<file path="src/rtl/fetch_sequencer.sv">
// fetch_sequencer
// Owns the fetch PC and keeps at most one instruction-memory request in flight.
// Each fetched instruction is parked in a single output slot until decode takes it.
// Next-PC priority: redirect first, then BTB prediction, then sequential PC+4.
// Optional feature macro: FETCH_BTB_EN enables the BTB-predicted next PC.
// Without FETCH_BTB_EN, the BTB inputs are ignored, lookup_pc is 0, and every
// prediction is PC+4.
module fetch_sequencer #(
    parameter int                  PC_WIDTH = 32,
    parameter logic [PC_WIDTH-1:0] RESET_PC = '0
) (
    input  logic                clk,
    input  logic                rst,
    input  logic                stall,
    input  logic                redirect,
    input  logic [PC_WIDTH-1:0] redirect_pc,
    input  logic                btb_hit,
    input  logic [PC_WIDTH-1:0] btb_pc,
    output logic [PC_WIDTH-1:0] lookup_pc,
    output logic                imem_req,
    output logic [PC_WIDTH-1:0] imem_addr,
    input  logic                imem_gnt,
    input  logic                imem_rvalid,
    input  logic [31:0]         imem_rdata,
    output logic                out_valid,
    output logic [PC_WIDTH-1:0] out_pc,
    output logic [31:0]         out_insn,
    output logic                out_pred_taken,
    output logic [PC_WIDTH-1:0] out_pred_pc
);

    typedef enum logic [1:0] {
        REQ  = 2'd0,
        WAIT = 2'd1,
        DROP = 2'd2
    } stateType;

    stateType            state;
    stateType            stateNext;

    logic [PC_WIDTH-1:0] pc;
    logic [PC_WIDTH-1:0] pcPlus4;
    logic [PC_WIDTH-1:0] redirectAligned;
    logic                predTaken;
    logic [PC_WIDTH-1:0] predPc;

    // Entry for the single outstanding request, consumed when its response lands.
    logic [PC_WIDTH-1:0] pendPc;
    logic                pendTaken;
    logic [PC_WIDTH-1:0] pendPredPc;

    logic                slotFree;
    logic                reqFire;
    logic                loadSlot;
    logic                unusedBits;

    assign pcPlus4         = pc + PC_WIDTH'(4);
    assign redirectAligned = {redirect_pc[PC_WIDTH-1:2], 2'b00};

    // The slot can take a new instruction if it is empty or is being drained this cycle.
    assign slotFree  = !out_valid || !stall;
    assign reqFire   = imem_req && imem_gnt;
    // A redirect in the same cycle makes the arriving response stale.
    assign loadSlot  = (state == WAIT) && imem_rvalid && !redirect;
    assign imem_addr = pc;

`ifdef FETCH_BTB_EN
    assign lookup_pc  = pc;
    assign predTaken  = btb_hit;
    assign predPc     = btb_hit ? {btb_pc[PC_WIDTH-1:2], 2'b00} : pcPlus4;
    assign unusedBits = ^{redirect_pc[1:0], btb_pc[1:0]};
`else
    assign lookup_pc  = '0;
    assign predTaken  = 1'b0;
    assign predPc     = pcPlus4;
    assign unusedBits = ^{redirect_pc[1:0], btb_hit, btb_pc};
`endif

    // State register; reset abandons any outstanding request.
    always_ff @(posedge clk or negedge rst) begin
        if (!rst) begin
            state <= REQ;
        end else begin
            state <= stateNext;
        end
    end

    // Next state. A redirect only alters the path when a response is still owed.
    always_comb begin
        stateNext = state;
        case (state)
            REQ: begin
                if (reqFire) begin
                    stateNext = redirect ? DROP : WAIT;
                end
            end
            WAIT: begin
                if (imem_rvalid) begin
                    stateNext = REQ;
                end else if (redirect) begin
                    stateNext = DROP;
                end
            end
            DROP: begin
                if (imem_rvalid) begin
                    stateNext = REQ;
                end
            end
            default: stateNext = REQ;
        endcase
    end

    // Request only from REQ, only when the slot can accept, and never while in reset.
    always_comb begin
        imem_req = 1'b0;
        if (rst && (state == REQ)) begin
            imem_req = slotFree;
        end
    end

    // Fetch PC. A redirect overrides the prediction taken by an accepted request.
    always_ff @(posedge clk or negedge rst) begin
        if (!rst) begin
            pc <= RESET_PC;
        end else if (redirect) begin
            pc <= redirectAligned;
        end else if (reqFire) begin
            pc <= predPc;
        end
    end

    // Capture the metadata of the request that memory just accepted.
    always_ff @(posedge clk) begin
        if (reqFire) begin
            pendPc     <= pc;
            pendTaken  <= predTaken;
            pendPredPc <= predPc;
        end
    end

    // Output slot. A redirect flushes it; a response reloads it; decode drains it.
    always_ff @(posedge clk or negedge rst) begin
        if (!rst) begin
            out_valid      <= 1'b0;
            out_pc         <= '0;
            out_insn       <= '0;
            out_pred_taken <= 1'b0;
            out_pred_pc    <= '0;
        end else if (redirect) begin
            out_valid <= 1'b0;
        end else if (loadSlot) begin
            out_valid      <= 1'b1;
            out_pc         <= pendPc;
            out_insn       <= imem_rdata;
            out_pred_taken <= pendTaken;
            out_pred_pc    <= pendPredPc;
        end else if (out_valid && !stall) begin
            out_valid <= 1'b0;
        end
    end

endmodule

</file>
<file path="config.mk">
export PLATFORM = ihp-sg13g2
export DESIGN_NAME = fetch_sequencer
export DESIGN_NICKNAME = d
export VERILOG_FILES = /design/src/rtl/fetch_sequencer.sv
export SDC_FILE = /design/constraint.sdc
export NUM_CORES = 1
export LEC_CHECK = 0
export ABC_CLOCK_PERIOD_IN_PS = 2000
export CAP_MARGIN = 10
export CORE_MARGIN = 17
export CORE_UTILIZATION = 45
export DETAILED_ROUTE_END_ITERATION = 16
export DONT_BUFFER_PORTS = 1
export PLACE_DENSITY = 0.74
export SETUP_SLACK_MARGIN = 0.2
export SLEW_MARGIN = 15
export SYNTH_ARGS = -nofsm -noshare
export SYNTH_HDL_FRONTEND = slang
export SYNTH_SLANG_ARGS = --single-unit
</file>
<file path="constraint.sdc">
create_clock -name clk -period 2 [get_ports clk]
set_input_delay 0.1 -clock clk [delete_from_list [all_inputs] [get_ports clk]]
set_output_delay 0.1 -clock clk [all_outputs]
set_load 0.02 [all_outputs]
</file>
<file path="ihp-sg13g2_excerpts/config.mk">
# From ihp-sg13g2/config.mk (excerpt)
# A value set with ?= is a default, which the design's own settings replace.
export DONT_USE_CELLS += \
sg13g2_lgcp_1 \
sg13g2_sighold \
sg13g2_slgcp_1 \
sg13g2_dfrbp_2
export IO_PLACER_V ?= Metal2
export IO_PLACER_H ?= Metal3
export MIN_ROUTING_LAYER    ?= Metal2
export MAX_ROUTING_LAYER    ?= Metal5
</file>
<file path="ihp-sg13g2_excerpts/tech.lef">
# From ihp-sg13g2/lef/sg13g2_tech.lef (excerpt)
LAYER Metal2
  TYPE ROUTING ;
  DIRECTION VERTICAL ;
  PITCH 0.48 ;
  WIDTH 0.20 ;
END Metal2
LAYER Metal3
  TYPE ROUTING ;
  DIRECTION HORIZONTAL ;
  PITCH 0.42 ;
  WIDTH 0.20 ;
END Metal3
LAYER Metal4
  TYPE ROUTING ;
  DIRECTION VERTICAL ;
  PITCH 0.48 ;
  WIDTH 0.20 ;
END Metal4
LAYER Metal5
  TYPE ROUTING ;
  DIRECTION HORIZONTAL ;
  PITCH 0.42 ;
  WIDTH 0.20 ;
END Metal5
# From ihp-sg13g2/lef/sg13g2_stdcell.lef (excerpt)
SITE CoreSite
  CLASS CORE ;
  SIZE 0.48 BY 3.78 ;
END CoreSite
</file>
<file path="ihp-sg13g2_excerpts/setRC.tcl">
# From ihp-sg13g2/setRC.tcl (excerpt)
# Resistance in kohm and capacitance in pF, per um of wire. Final timing uses extracted values instead.
set_layer_rc -layer Metal2 -resistance 2.53519E-03 -capacitance 1.69121E-04
set_layer_rc -layer Metal3 -resistance 1.54329E-03 -capacitance 1.82832E-04
set_layer_rc -layer Metal4 -resistance 6.31424E-04 -capacitance 1.66454E-04
set_layer_rc -layer Metal5 -resistance 6.84051E-04 -capacitance 8.57431E-05
set_wire_rc -signal -resistance 2.07259E-03 -capacitance 1.73072E-04
set_wire_rc -clock -resistance 2.48603E-03 -capacitance 1.44812E-04
</file>
<file path="ihp-sg13g2_excerpts/cells.lib">
/* Excerpt of the cell library that the flow read, with its values unchanged. Cells: for some kinds
   of gate, the type with the most total area after synthesis (run 1). Some cells of the worst setup
   path after synthesis (run 1) are included. Some of that path's arcs have their delay table, with
   only the index points near the path's slews and loads. Where several tables fit an arc's edges,
   the slowest sets its delay; tables that set no delay on this path are left out. Further tables
   are examples, with their first few index points only. Everything else is left out. */
/* ihp-sg13g2/lib/sg13g2_stdcell_typ_1p20V_25C.lib */
library (sg13g2_stdcell_typ_1p20V_25C) {
  delay_model : table_lookup;
  capacitive_load_unit (1,pf);
  leakage_power_unit : "1pW";
  time_unit : "1ns";
  voltage_unit : "1V";
  input_threshold_pct_fall : 50;
  input_threshold_pct_rise : 50;
  nom_temperature : 25;
  nom_voltage : 1.2;
  output_threshold_pct_fall : 50;
  output_threshold_pct_rise : 50;
  slew_lower_threshold_pct_fall : 20;
  slew_lower_threshold_pct_rise : 20;
  slew_upper_threshold_pct_fall : 80;
  slew_upper_threshold_pct_rise : 80;
  operating_conditions (sg13g2_stdcell_typ_1p20V_25C) {
    process : 1;
    temperature : 25;
    voltage : 1.2;
  }
  power_lut_template (POWER_7x7ds1) {
    variable_1 : input_transition_time;
    variable_2 : total_output_net_capacitance;
  }
  lu_table_template (TIMING_DELAY_7x7ds1) {
    variable_1 : input_net_transition;
    variable_2 : total_output_net_capacitance;
  }
  power_lut_template (passive_POWER_7x1ds1) {
    variable_1 : input_transition_time;
  }
  cell (sg13g2_buf_1) {
    area : 7.2576;
    pin (X) {
      direction : "output";
      function : "A";
      max_capacitance : 0.3;
      timing () {
        related_pin : "A";
        timing_sense : positive_unate;
        timing_type : combinational;
        cell_fall (TIMING_DELAY_7x7ds1) {
          index_1 ("0.0186, 0.0966");
          index_2 ("0.001, 0.0234");
          values ( \
            "0.0526983, 0.107891", \
            "0.0854813, 0.142136" \
          );
        }
      }
    }
    pin (A) {
      direction : "input";
      capacitance : 0.00226339;
      rise_capacitance : 0.00229273;
      fall_capacitance : 0.00223405;
    }
  }
  cell (sg13g2_dfrbpq_1) {
    area : 48.9888;
    cell_leakage_power : 510.516;
    pin (Q) {
      direction : "output";
      function : "IQ";
      max_capacitance : 0.3;
      timing () {
        related_pin : "CLK";
        timing_sense : non_unate;
        timing_type : rising_edge;
        cell_rise (TIMING_DELAY_7x7ds1) {
          index_1 ("0.0186, 0.0966, 0.174");
          index_2 ("0.0234, 0.039");
          values ( \
            "0.221556, 0.264872", \
            "0.259702, 0.303134", \
            "0.28525, 0.328671" \
          );
        }
      }
    }
    pin (CLK) {
      direction : "input";
      capacitance : 0.00276968;
      rise_capacitance : 0.00296935;
      fall_capacitance : 0.00253673;
      internal_power () {
        rise_power (passive_POWER_7x1ds1) {
          index_1 ("0.0186, 0.0966, 0.174");
          values ( \
            "0.0110468, 0.0106605, 0.0106869" \
          );
        }
      }
    }
    pin (D) {
      direction : "input";
      capacitance : 0.00141962;
      rise_capacitance : 0.00140953;
      fall_capacitance : 0.00142972;
    }
    pin (RESET_B) {
      direction : "input";
      capacitance : 0.00508666;
      rise_capacitance : 0.00509659;
      fall_capacitance : 0.00507838;
    }
    ff (IQ,IQN) {
      clear : "RESET_B'";
      clocked_on : "CLK";
      next_state : "D";
    }
  }
  cell (sg13g2_mux2_1) {
    area : 18.144;
    cell_leakage_power : 246.339;
    pin (X) {
      direction : "output";
      function : "(!S*A0)+(S*A1)";
      max_capacitance : 0.3;
      internal_power () {
        related_pin : "S";
        rise_power (POWER_7x7ds1) {
          index_1 ("0.0186, 0.0966");
          index_2 ("0.001, 0.0234, 0.039");
          values ( \
            "0.00907677, 0.00945737, 0.00948487", \
            "0.00898543, 0.00934673, 0.00940513" \
          );
        }
      }
    }
    pin (A0) {
      direction : "input";
      capacitance : 0.00278055;
      rise_capacitance : 0.00282301;
      fall_capacitance : 0.00273808;
    }
    pin (A1) {
      direction : "input";
      capacitance : 0.00288461;
      rise_capacitance : 0.0029269;
      fall_capacitance : 0.00284232;
    }
    pin (S) {
      direction : "input";
      capacitance : 0.00505031;
      rise_capacitance : 0.00509659;
      fall_capacitance : 0.00500403;
    }
  }
  cell (sg13g2_nand4_1) {
    area : 10.8864;
    pin (Y) {
      direction : "output";
      function : "!(A*B*C*D)";
      max_capacitance : 0.3;
      timing () {
        related_pin : "B";
        timing_sense : negative_unate;
        timing_type : combinational;
        cell_fall (TIMING_DELAY_7x7ds1) {
          index_1 ("0.0186, 0.0966");
          index_2 ("0.001, 0.0234, 0.039");
          values ( \
            "0.0712232, 0.249198, 0.371532", \
            "0.0971045, 0.281225, 0.404159" \
          );
        }
      }
    }
    pin (A) {
      direction : "input";
      capacitance : 0.00287103;
      rise_capacitance : 0.00290247;
      fall_capacitance : 0.00283958;
    }
    pin (B) {
      direction : "input";
      capacitance : 0.00301034;
      rise_capacitance : 0.00310698;
      fall_capacitance : 0.00291369;
    }
    pin (C) {
      direction : "input";
      capacitance : 0.00302907;
      rise_capacitance : 0.00313842;
      fall_capacitance : 0.00291972;
    }
    pin (D) {
      direction : "input";
      capacitance : 0.00299934;
      rise_capacitance : 0.00312127;
      fall_capacitance : 0.00287742;
    }
  }
  cell (sg13g2_xor2_1) {
    area : 14.5152;
    cell_leakage_power : 184.817;
    pin (X) {
      direction : "output";
      function : "(A^B)";
      max_capacitance : 0.3;
      timing () {
        related_pin : "B";
        timing_sense : positive_unate;
        timing_type : combinational;
        when : "!A";
        cell_fall (TIMING_DELAY_7x7ds1) {
          index_1 ("0.0186, 0.0966, 0.174");
          index_2 ("0.001, 0.0234");
          values ( \
            "0.0809645, 0.141876", \
            "0.112178, 0.174534", \
            "0.133433, 0.197358" \
          );
        }
      }
    }
    pin (A) {
      direction : "input";
      capacitance : 0.00574527;
      rise_capacitance : 0.00581365;
      fall_capacitance : 0.00567688;
    }
    pin (B) {
      direction : "input";
      capacitance : 0.00513561;
      rise_capacitance : 0.00521677;
      fall_capacitance : 0.00505445;
    }
  }
}
</file>
The excerpt's cells in the synthesized netlist (run 1)

Instances and area:

| cell type        | number | area of all instances (um^2) |
|---|---|---|
| dfrbpq_1         | 185    | 9,062.9 |
| mux2_1           | 116    | 2,104.7 |
| xor2_1           | 42     | 609.6 |
| buf_1            | 75     | 544.3 |
| nand4_1          | 25     | 272.2 |
| other types (25) | 256    | 2,385.9 |
| total            | 699    | 14,979.6 |

Cell delays on the worst setup path before layout (run 1)

Ideal clock, no wire load.

Kind: register to register
Clock arrival at the launching flip-flop: 0.0000 ns

Arcs:

| cell type | arc      | transitions  | slew at the input (ns) | fanout | output load (pF) | arc delay (ns) |
|---|---|---|---|---|---|---|
| dfrbpq_1  | CLK to Q | rise to rise | 0.0000                 | 2      | 0.0239           | 0.2137 |
| buf_4     | A to X   | rise to rise | 0.1050                 | 7      | 0.0269           | 0.1373 |
| nand4_1   | B to Y   | rise to fall | 0.0468                 | 1      | 0.0022           | 0.0905 |
| buf_1     | A to X   | fall to fall | 0.0763                 | 4      | 0.0176           | 0.1186 |
| nor3_2    | B to Y   | fall to rise | 0.0636                 | 8      | 0.0306           | 0.2130 |
| buf_8     | A to X   | rise to rise | 0.2392                 | 10     | 0.0312           | 0.1458 |
| nand4_1   | C to Y   | rise to fall | 0.0388                 | 1      | 0.0050           | 0.1182 |
| xor2_1    | B to X   | fall to fall | 0.1083                 | 1      | 0.0032           | 0.1214 |
| o21ai_1   | A2 to Y  | fall to rise | 0.0571                 | 1      | 0.0014           | 0.0760 |

Data arrival time: 1.2346 ns
Required time: 1.8717 ns
Setup slack: 0.6371 ns

==> flow_metrics.py, run 1 <==
metrics = {
    "place": {
        "place.gp.congestion": 0.562,
        "placedCellCount": 764,
        "hpwl_um": 21000,
        "portBuffers": 0,
    },
    "timing": {
        "finalSetupViolCount": 0,
        "skew_ns": 0.00632,
        "fin_tns_setup_ns": 0,
        "drv_fanout": 2,
        "relSlewSlack": 0.786,
        "finalCritPeriodShare": 0.880,
        "fin_crit_ns": 1.76,
        "fmax_ghz": 0.568,
        "rsz0062_at_grt": "true",
        "slew_viol_final": 0,
        "finalHoldViolations": 105,
        "worst_pin_slew_ns": 0.536,
        "whs_ns": -0.125,
    },
    "routing": {
        "dr.pass1.iters": 4,
        "vias_per_cell": 6.04,
        "postRouteWirelength_um": 31700,
        "vias": 5801,
        "ant_nets": 0,
        "drt_iter0_drc": 270,
        "drc": 0,
        "wire_per_inst_um": 33.0,
    },
    "floorplanning": {
        "core_um2": 32300,
        "taps": 0,
        "die_height_um": 216,
        "initial_core_util": 0.463,
        "rows": 47,
        "die_w_um": 216,
        "pin_count": 266,
        "die-area_um2": 46900,
    },
    "worst_setup_path": {
        "startpoint_type": "register",
        "cp.required_ns": 2.25,
        "end_kind": "register",
        "r2r_setup_slack_ns": 0.24,
        "cp.arrival_ns": 2.01,
        "reg2reg_from": "imem_addr[22]$_DFFE_PN0P_",
        "path_max_fanout": 8,
        "critPathLaunch": "imem_addr[22]$_DFFE_PN0P_",
        "crit_type": "register to register",
    },
    "run_status": {
        "failed_checks": "hold timing, fanout limit",
        "status": "complete, but fails checks",
    },
    "final_layout": {
        "num_antenna_cells": 0,
        "seqCellArea_um2": 9060,
        "final_cells": 961,
        "fill_cells": 1537,
        "drive_gt1_frac": 0.0749,
        "multiInputGateArea_um2": 5070,
        "fin_nets": 1059,
        "area_growth_pct": 27.0,
    },
    "grt": {
        "grt_pass1_vias": 6040,
        "grt_pass1_wl_um": 46600,
        "grt_overflow": 0,
        "grt_start_max_net_pins": 129,
        "grt_usage": 0.0872,
        "antenna_found_initial": 0,
    },
    "clock_tree": {
        "clkTransAtPathRegs_ns": 0.03,
        "cts_buffers": 49,
        "cts.sinks": 185,
        "root_buffer": "buf_8",
        "cts_tree": "done",
        "cts_buffer_depth": 3,
        "ctsHtreeMaxLevel": 5,
        "clk_latency_ns": 0.37,
    },
    "yosys": {
        "netlist_area_um2": 15000,
        "synth-seq-cells": 185,
        "syn-instance-count": 699,
        "synth_warnings": 1,
        "ys_seq_area_frac": 0.605,
        "synthDistinctLibCells": 30,
        "synthFlopType": "dfrbpq_1",
        "postSynthAreaPerCell_um2": 21.4,
    },
    "flow_run": {
        "maxCapViolCount": 0,
    },
    "pwr": {
        "leakagePower_nw": 997,
        "power_density_nw_per_um2": 633,
        "ir_worst_vdd_v": 0.0105,
    },
    "worst_hold_path": {
        "hold_path.class": "primary input to async pin",
    },
}
[cells by family (layout without fill, tap and decap cells)]
family                    Yosys count  after routing  share of synthesized area
DFF                               185            185                      0.605
xor gates and xnor gates           55             55                     0.0533
AOI/OAI and AO/OA                  69             69                     0.0420
muxes                             117            117                      0.142
and+or+nand+nor                   169            169                      0.101
buffers and inverters             102            267                     0.0561
other                               2             99                   0.000969
[path summary, 6_finish.rpt]
kind                                             endpoint  cells after the start
worst max register to register  imem_addr[31]$_DFFE_PN0P_                      7
max in group asynchronous           out_pc[3]$_DFFE_PN0P_                      1
worst min-delay path             imem_addr[6]$_DFFE_PN0P_                      0
worst max-delay path            imem_addr[31]$_DFFE_PN0P_                      7
min in group clk                  out_insn[3]$_DFFE_PN0P_                      2
worst min register to register   pendPredPc[30]$_DFFE_PP_                      2
[worst max-delay path, stage by stage, from the launching register on]
cell and delay, ns:
dfrbpq_1 0.32, nand3_1 0.25, nor3_2 0.15, buf_2 0.15, nand4_1 0.18, a22oi_1 0.12, dlygate4sd3_1 0.40, nand3_1 0.07
[cell usage in the layout, fill, tap and decap left out, types with 3 or more instances in the layout]
master / instances
dfrbpq_1: 185
nand2_1: 81
tielo: 39
nor4_1: 4
and3_1: 4
xnor2_1: 13
buf_1: 76
nor2_1: 6
nand3_1: 24
buf_8: 38
inv_1: 16
mux2_1: 116
or2_1: 3
xor2_1: 42
buf_16: 16
dlygate4sd3_1: 111
nand3b_1: 5
tiehi: 60
nand4_1: 25
and2_1: 4
nor3_2: 4
o21ai_1: 66
buf_2: 10
[report_power, final]
group / total, mW / switching, mW / internal (mW)
clock: 3.54 / 1.15 / 2.38
sequential: 7.45 / 0.965 / 6.48
combinational: 1.06 / 0.400 / 0.660
total: 12.0 / 2.52 / 9.52
[area by class of cell]
type	count	area share
clock inverters	7	0.00200
flip-flops and latches	185	0.476
repair buffers	202	0.135
clock buffers	49	0.0791
multi-input cells	410	0.267
tie cells	99	0.0378
inverters	9	0.00258
[per-layer routing]
layer   wire length, µm  vias up  global-route usage
Metal1                -     2923                   -
Metal2            16000     2749               0.211
Metal3            14700      129               0.144
Metal4              959        0             0.00159
Metal5                0        -                   0
[flip-flops by register name, summed over array words and instances (netlist names)]
register,flops
pendPc,30
out_pc,30
imem_addr,30
state,2
out_insn,32
out_pred_pc,30
out_valid,1
pendPredPc,30
[synth_stat cells (6+ instances only)]
master	count	area share
nand4_1	25	0.018
buf_1	75	0.036
nand2_1	81	0.039
nand3_1	24	0.015
inv_1	9	0.0033
nor2_1	6	0.0029
buf_2	11	0.0067
o21ai_1	66	0.040
xor2_1	42	0.041
xnor2_1	13	0.013
mux2_1	116	0.14
dfrbpq_1	185	0.61
[through the flow]
step	area [µm²]	setup WS [ns]	total power, mW	util
3_3_place_gp	15400	0.364	8.34	0.477
4_1_cts	18700	0.220	12.1	0.580
6_report	19000	0.240	12.0	0.589
2_1_floorplan	15700	0.637	8.01	-
5_1_grt	19000	0.166	12.5	0.589
3_5_place_dp	15400	0.323	8.38	0.477
[repair_timing]
item / 4_1_cts / 5_1_grt
gates resized for setup: 0 / 2
setup endpoints to repair: 0 / 15
setup buffers: 0 / 25
endpoints found under the hold margin: 133 / 18
hold buffers: 109 / 2
Note: power is estimated with default switching activity, not from simulation.
==> inputs of run 2 (changes only) <==
CORE_MARGIN = not set   (was 17)
==> run 2 against run 1 <==
The flow finishes with violations (fanout limit). Flip-flop and latch count unchanged. Clock skew decreased by 0.00053 ns. Core utilization decreased by 0.084 points. Total power about the same. Global-route usage decreased by 0.29 points. Critical endpoint unchanged. Largest cell class unchanged.
==> flow_metrics.py, run 2 (same netlist as run 1, synthesis figures left out) <==
metrics = {
    "run_status": {
        "status": "complete, but fails checks",
        "failed_checks": "fanout limit",
    },
    "pwr": {
        "power_density_nw_per_um2": 634,
        "ir_worst_vdd_v": 0.0102,
        "power_mw": 12.0,
        "leakagePower_nw": 1000,
    },
    "worst_setup_path": {
        "end_kind": "register",
        "cp.arrival_ns": 1.95,
        "cp_common_cell": "nand3_1",
        "reg2reg_from": "imem_addr[22]$_DFFE_PN0P_",
        "crit_type": "register to register",
        "max_stage_delay_ns": 0.39,
        "cp.required_ns": 2.24,
        "startpoint_type": "register",
        "critPathLaunch": "imem_addr[22]$_DFFE_PN0P_",
        "cp_slowest_cell": "dlygate4sd3_1",
        "path_max_fanout": 7,
        "crit_chain": "nand3_1 -> nor3_2 -> nand4_1 -> a22oi_1 -> dlygate4sd3_1 -> nand3_1",
    },
    "clock_tree": {
        "ctsHtreeMaxLevel": 5,
        "cts.sinks": 185,
        "clk_latency_ns": 0.37,
        "clkTransAtPathRegs_ns": 0.03,
        "cts_buffer_depth": 3,
        "cts_buffers": 49,
        "cts_tree": "done",
        "root_buffer": "buf_8",
    },
    "flow_run": {
        "maxCapViolCount": 0,
    },
    "timing": {
        "skew_ns": 0.00579,
        "fin_crit_ns": 1.71,
        "slew_viol_final": 0,
        "drv_fanout": 5,
        "rsz0062_at_grt": "true",
        "finalSetupViolCount": 0,
        "finalCritPeriodShare": 0.853,
        "fmax_ghz": 0.586,
        "finalHoldViolations": 0,
        "fin_tns_setup_ns": 0,
        "worst_pin_slew_ns": 0.475,
        "relSlewSlack": 0.811,
    },
    "grt": {
        "globalRoutemetal2Util": 0.200,
        "grt_pass1_wl_um": 45100,
        "grt_pass1_vias": 5923,
        "antenna_found_initial": 0,
        "grt.busiest_layer": "Metal2",
        "grt_use_metal4": 0.00279,
        "grt_start_max_net_pins": 129,
        "use_metal3": 0.141,
        "grt_usage": 0.0843,
        "grt_overflow": 0,
    },
    "routing": {
        "vias": 5660,
        "vias_per_cell": 5.98,
        "wirelength_metal2_um": 15200,
        "wl_metal4_um": 916,
        "drc": 0,
        "drt_iter0_drc": 292,
        "ant_nets": 0,
        "metal3WireLength_um": 15200,
        "postRouteWirelength_um": 31300,
        "dr.pass1.iters": 4,
        "wire_per_inst_um": 33.1,
    },
    "floorplanning": {
        "die-area_um2": 47300,
        "initial_core_util": 0.463,
        "rows": 47,
        "taps": 0,
        "pin_count": 266,
        "die_w_um": 217,
        "core_um2": 32300,
        "die_height_um": 217,
    },
    "final_layout": {
        "top_register": "out_insn",
        "fin_nets": 1044,
        "drive_gt1_frac": 0.0772,
        "mostFrequentLayoutCell": "dfrbpq_1",
        "fin_util": 0.588,
        "area_growth_pct": 26.8,
        "seqCellArea_um2": 9060,
        "largest_reg_flops": 32,
        "num_antenna_cells": 0,
        "multiInputGateArea_um2": 5080,
        "fill_cells": 1514,
        "final_cell_mix": "185 x dfrbpq_1, 116 x mux2_1, 108 x dlygate4sd3_1",
    },
    "worst_hold_path": {
        "hold_path.class": "primary input to register",
        "holdCritStartpoint": "rst",
    },
    "place": {
        "portBuffers": 0,
        "hpwl_um": 20900,
        "place.gp.congestion": 0.567,
    },
}
run 2: cell count changes in the layout (fill, tap and decap cells not counted), sizes merged:
cell,before,now
dlygate4sd3,111,108
buf,140,128
run 2: area by class of cell:
class / count / area share
clock buffers: 49 / 0.0792
clock inverters: 7 / 0.00201
inverters: 9 / 0.00258
multi-input cells: 410 / 0.268
flip-flops and latches: 185 / 0.477
tie cells: 99 / 0.0378
repair buffers: 187 / 0.134
run 2: what timing repair did:
| item | 4_1_cts | 5_1_grt |
|---|---|---|
| resized for setup | 0 | 7 |
| setup endpoints to repair | 0 | 16 |
| hold endpoints to repair | 157 | 32 |
| setup buffers | 0 | 9 |
| hold buffers | 107 | 5 |
run 2: power breakdown:
part	switching [mW]	total [mW]	internal [mW]
Sequential	0.953	7.44	6.48
Clock	1.14	3.53	2.38
Combinational	0.423	1.09	0.663
Total	2.52	12.0	9.53
run 2: final timing paths:
check,to,slack (ns),cells after the start
hold / removal,imem_addr[8]$_DFFE_PN0P_,0.09,4
setup / recovery,imem_addr[31]$_DFFE_PN0P_,0.29,6
min in group asynchronous,out_pc[6]$_DFFE_PN0P_,0.44,2
hold reg to reg,pendPredPc[19]$_DFFE_PP_,0.28,2
max in group asynchronous,out_pred_pc[11]$_DFFE_PN0P_,1.17,5
setup reg to reg,imem_addr[31]$_DFFE_PN0P_,0.29,6
run 2: per-stage QoR:
stage	hold slack (ns)	instances	setup WS [ns]	area, µm²
global route	0.0963	946	0.148	19000
finish	0.0882	946	0.293	19000
detailed placement	0.203	764	0.311	15400
CTS	-0.139	927	0.238	18700
global placement	0.203	764	0.362	15400
floorplan	0.197	796	0.637	15700
run 2: critical path: cells and delay by family (launching register included):
family	cells	cell delay [ns]
buffers and inverters	1	0.39
AND/OR/NAND/NOR	4	0.75
AO/OA/AOI/OAI	1	0.12
flip-flops	1	0.31
run 2: routing by layer:
layer,up-vias,part of all wire
Metal5,-,0
Metal4,0,0.029
Metal3,115,0.49
Metal2,2638,0.49
Metal1,2907,-
==> inputs of run 3 (changes only) <==
CTS_CLUSTER_DIAMETER = 120   (was not set)
REMOVE_ABC_BUFFERS = 1   (was not set)
==> run 3 against run 2 <==
Hold slack got worse by 0.22 ns. Total power down 0.38%. Largest power group unchanged. Clock power about the same. Non-clock buffer count shrank 3. The flow finishes with violations (hold timing, fanout limit). Critical endpoint is now imem_addr[13]$_DFFE_PN0P_. Flip-flop and latch count unchanged. Critical path depth rose by 1. Global-route usage decreased by 0.12 points. Cell area decreased by 0.57%. Combinational power barely moved.
==> flow_metrics.py, run 3 (same netlist as run 1, synthesis figures left out) <==
metrics = {
    "run_status": {
        "status": "complete, but fails checks",
        "failed_checks": "hold timing, fanout limit",
    },
    "grt": {
        "grt_overflow": 0,
        "grt_usage": 0.0832,
        "grt_pass1_wl_um": 44800,
        "grt_pass1_vias": 5778,
        "grt_start_max_net_pins": 129,
        "antenna_found_initial": 0,
    },
    "routing": {
        "wire_per_inst_um": 32.2,
        "drc": 0,
        "dr.pass1.iters": 4,
        "drt_iter0_drc": 269,
        "vias": 5477,
        "vias_per_cell": 5.81,
        "postRouteWirelength_um": 30400,
        "ant_nets": 0,
    },
    "floorplanning": {
        "die_w_um": 217,
        "taps": 0,
        "core_um2": 32300,
        "die-area_um2": 47300,
        "die_height_um": 217,
        "initial_core_util": 0.463,
        "rows": 47,
        "pin_count": 266,
    },
    "final_layout": {
        "multiInputGateArea_um2": 5070,
        "largest_reg_flops": 32,
        "seqCellArea_um2": 9060,
        "fin_util": 0.584,
        "fin_area_um2": 18900,
        "num_antenna_cells": 0,
        "fill_cells": 1532,
        "mostFrequentLayoutCell": "dfrbpq_1",
        "area_growth_pct": 26.1,
        "final_cell_mix": "184 x dfrbpq_1, 116 x mux2_1, 109 x dlygate4sd3_1",
        "fin_nets": 1041,
        "drive_gt1_frac": 0.0764,
        "top_register": "out_insn",
    },
    "worst_setup_path": {
        "path_max_fanout": 4,
        "cp.required_ns": 2.25,
        "end_kind": "register",
        "cp.arrival_ns": 1.95,
        "crit_type": "register to register",
        "startpoint_type": "register",
    },
    "place": {
        "hpwl_um": 20300,
        "portBuffers": 0,
        "place.gp.congestion": 0.580,
        "dpl_cell_area_um2": 15500,
    },
    "timing": {
        "slew_viol_final": 0,
        "skew_ns": 0.00573,
        "whs_ns": -0.131,
        "relSlewSlack": 0.781,
        "drv_fanout": 3,
        "worst_pin_slew_ns": 0.550,
        "finalHoldViolations": 73,
        "fmax_ghz": 0.589,
        "finalCritPeriodShare": 0.848,
        "rsz0062_at_grt": "true",
        "finalSetupViolCount": 0,
        "fin_crit_ns": 1.70,
    },
    "pwr": {
        "leakagePower_nw": 1000,
        "ir_worst_vdd_v": 0.0100,
        "power_density_nw_per_um2": 636,
        "power_mw": 12.0,
    },
    "clock_tree": {
        "clk_latency_ns": 0.37,
        "cts_buffer_depth": 3,
        "ctsHtreeMaxLevel": 5,
        "cts_buffers": 49,
        "clkTransAtPathRegs_ns": 0.03,
        "root_buffer": "buf_8",
        "cts.sinks": 185,
        "cts_tree": "done",
    },
    "flow_run": {
        "maxCapViolCount": 0,
    },
    "worst_hold_path": {
        "hold_path.class": "primary input to async pin",
    },
}
run 3: stage by stage:
step | std cells | hold slack [ns] | setup WS [ns] | setup TNS [ns]
2_1_floorplan | 703 | 0.181 | -2.00 | -129.78
3_3_place_gp | 771 | 0.202 | 0.395 | 0
3_5_place_dp | 771 | 0.204 | 0.343 | 0
4_1_cts | 934 | -0.146 | 0.259 | 0
5_1_grt | 943 | 0.00985 | 0.188 | 0
6_report | 943 | -0.131 | 0.304 | 0
run 3: layout make-up:
type	instances	share of cell area
multi-input cells	410	0.269
clock buffers	49	0.0797
inverters	9	0.00259
flip-flops and latches	185	0.480
repair buffers	184	0.129
clock inverters	7	0.00202
tie cells	99	0.0380
run 3: worst max-delay path: stages (launching register included):
cell and delay [ns]:
dfrbpq_1 0.30, nand4_1 0.21, buf_1 0.14, nor3_2 0.16, nand3_1 0.13, xor2_1 0.12
o21ai_1 0.11, dlygate4sd3_1 0.40
run 3: routing by layer:
layer / wire (µm) / up-vias / part of all wire / track usage
Metal1: - / 2886 / - / -
Metal2: 16100 / 2531 / 0.53 / 0.205
Metal3: 14000 / 56 / 0.46 / 0.135
Metal4: 228 / 4 / 0.0075 / 0
Metal5: 12 / - / 0.00040 / 0
run 3: report_power, final:
group / internal, mW / switching [mW] / total [mW]
Sequential: 6.48 / 0.929 / 7.41
Clock: 2.38 / 1.15 / 3.53
Combinational: 0.653 / 0.406 / 1.06
run 3: worst paths after layout:
kind,startpoint,to,slack (ns),depth (start not counted)
min reg2reg,pendPredPc[20]$_DFFE_PP_,pendPredPc[20]$_DFFE_PP_,0.28,2
max in group asynchronous,rst,imem_addr[26]$_DFFE_PN0P_,1.13,2
min,rst,imem_addr[18]$_DFFE_PN0P_,-0.13,0
max reg2reg,imem_addr[6]$_DFFE_PN0P_,imem_addr[13]$_DFFE_PN0P_,0.30,7
max,imem_addr[6]$_DFFE_PN0P_,imem_addr[13]$_DFFE_PN0P_,0.30,7
min in group clk,redirect,imem_addr[27]$_DFFE_PN0P_,-0.03,2
run 3: what timing repair did:
item	CTS	global route
gates resized for setup	0	4
setup buffers	0	3
endpoints found under the setup margin	0	6
hold buffers	107	3
endpoints found under the hold margin	124	37
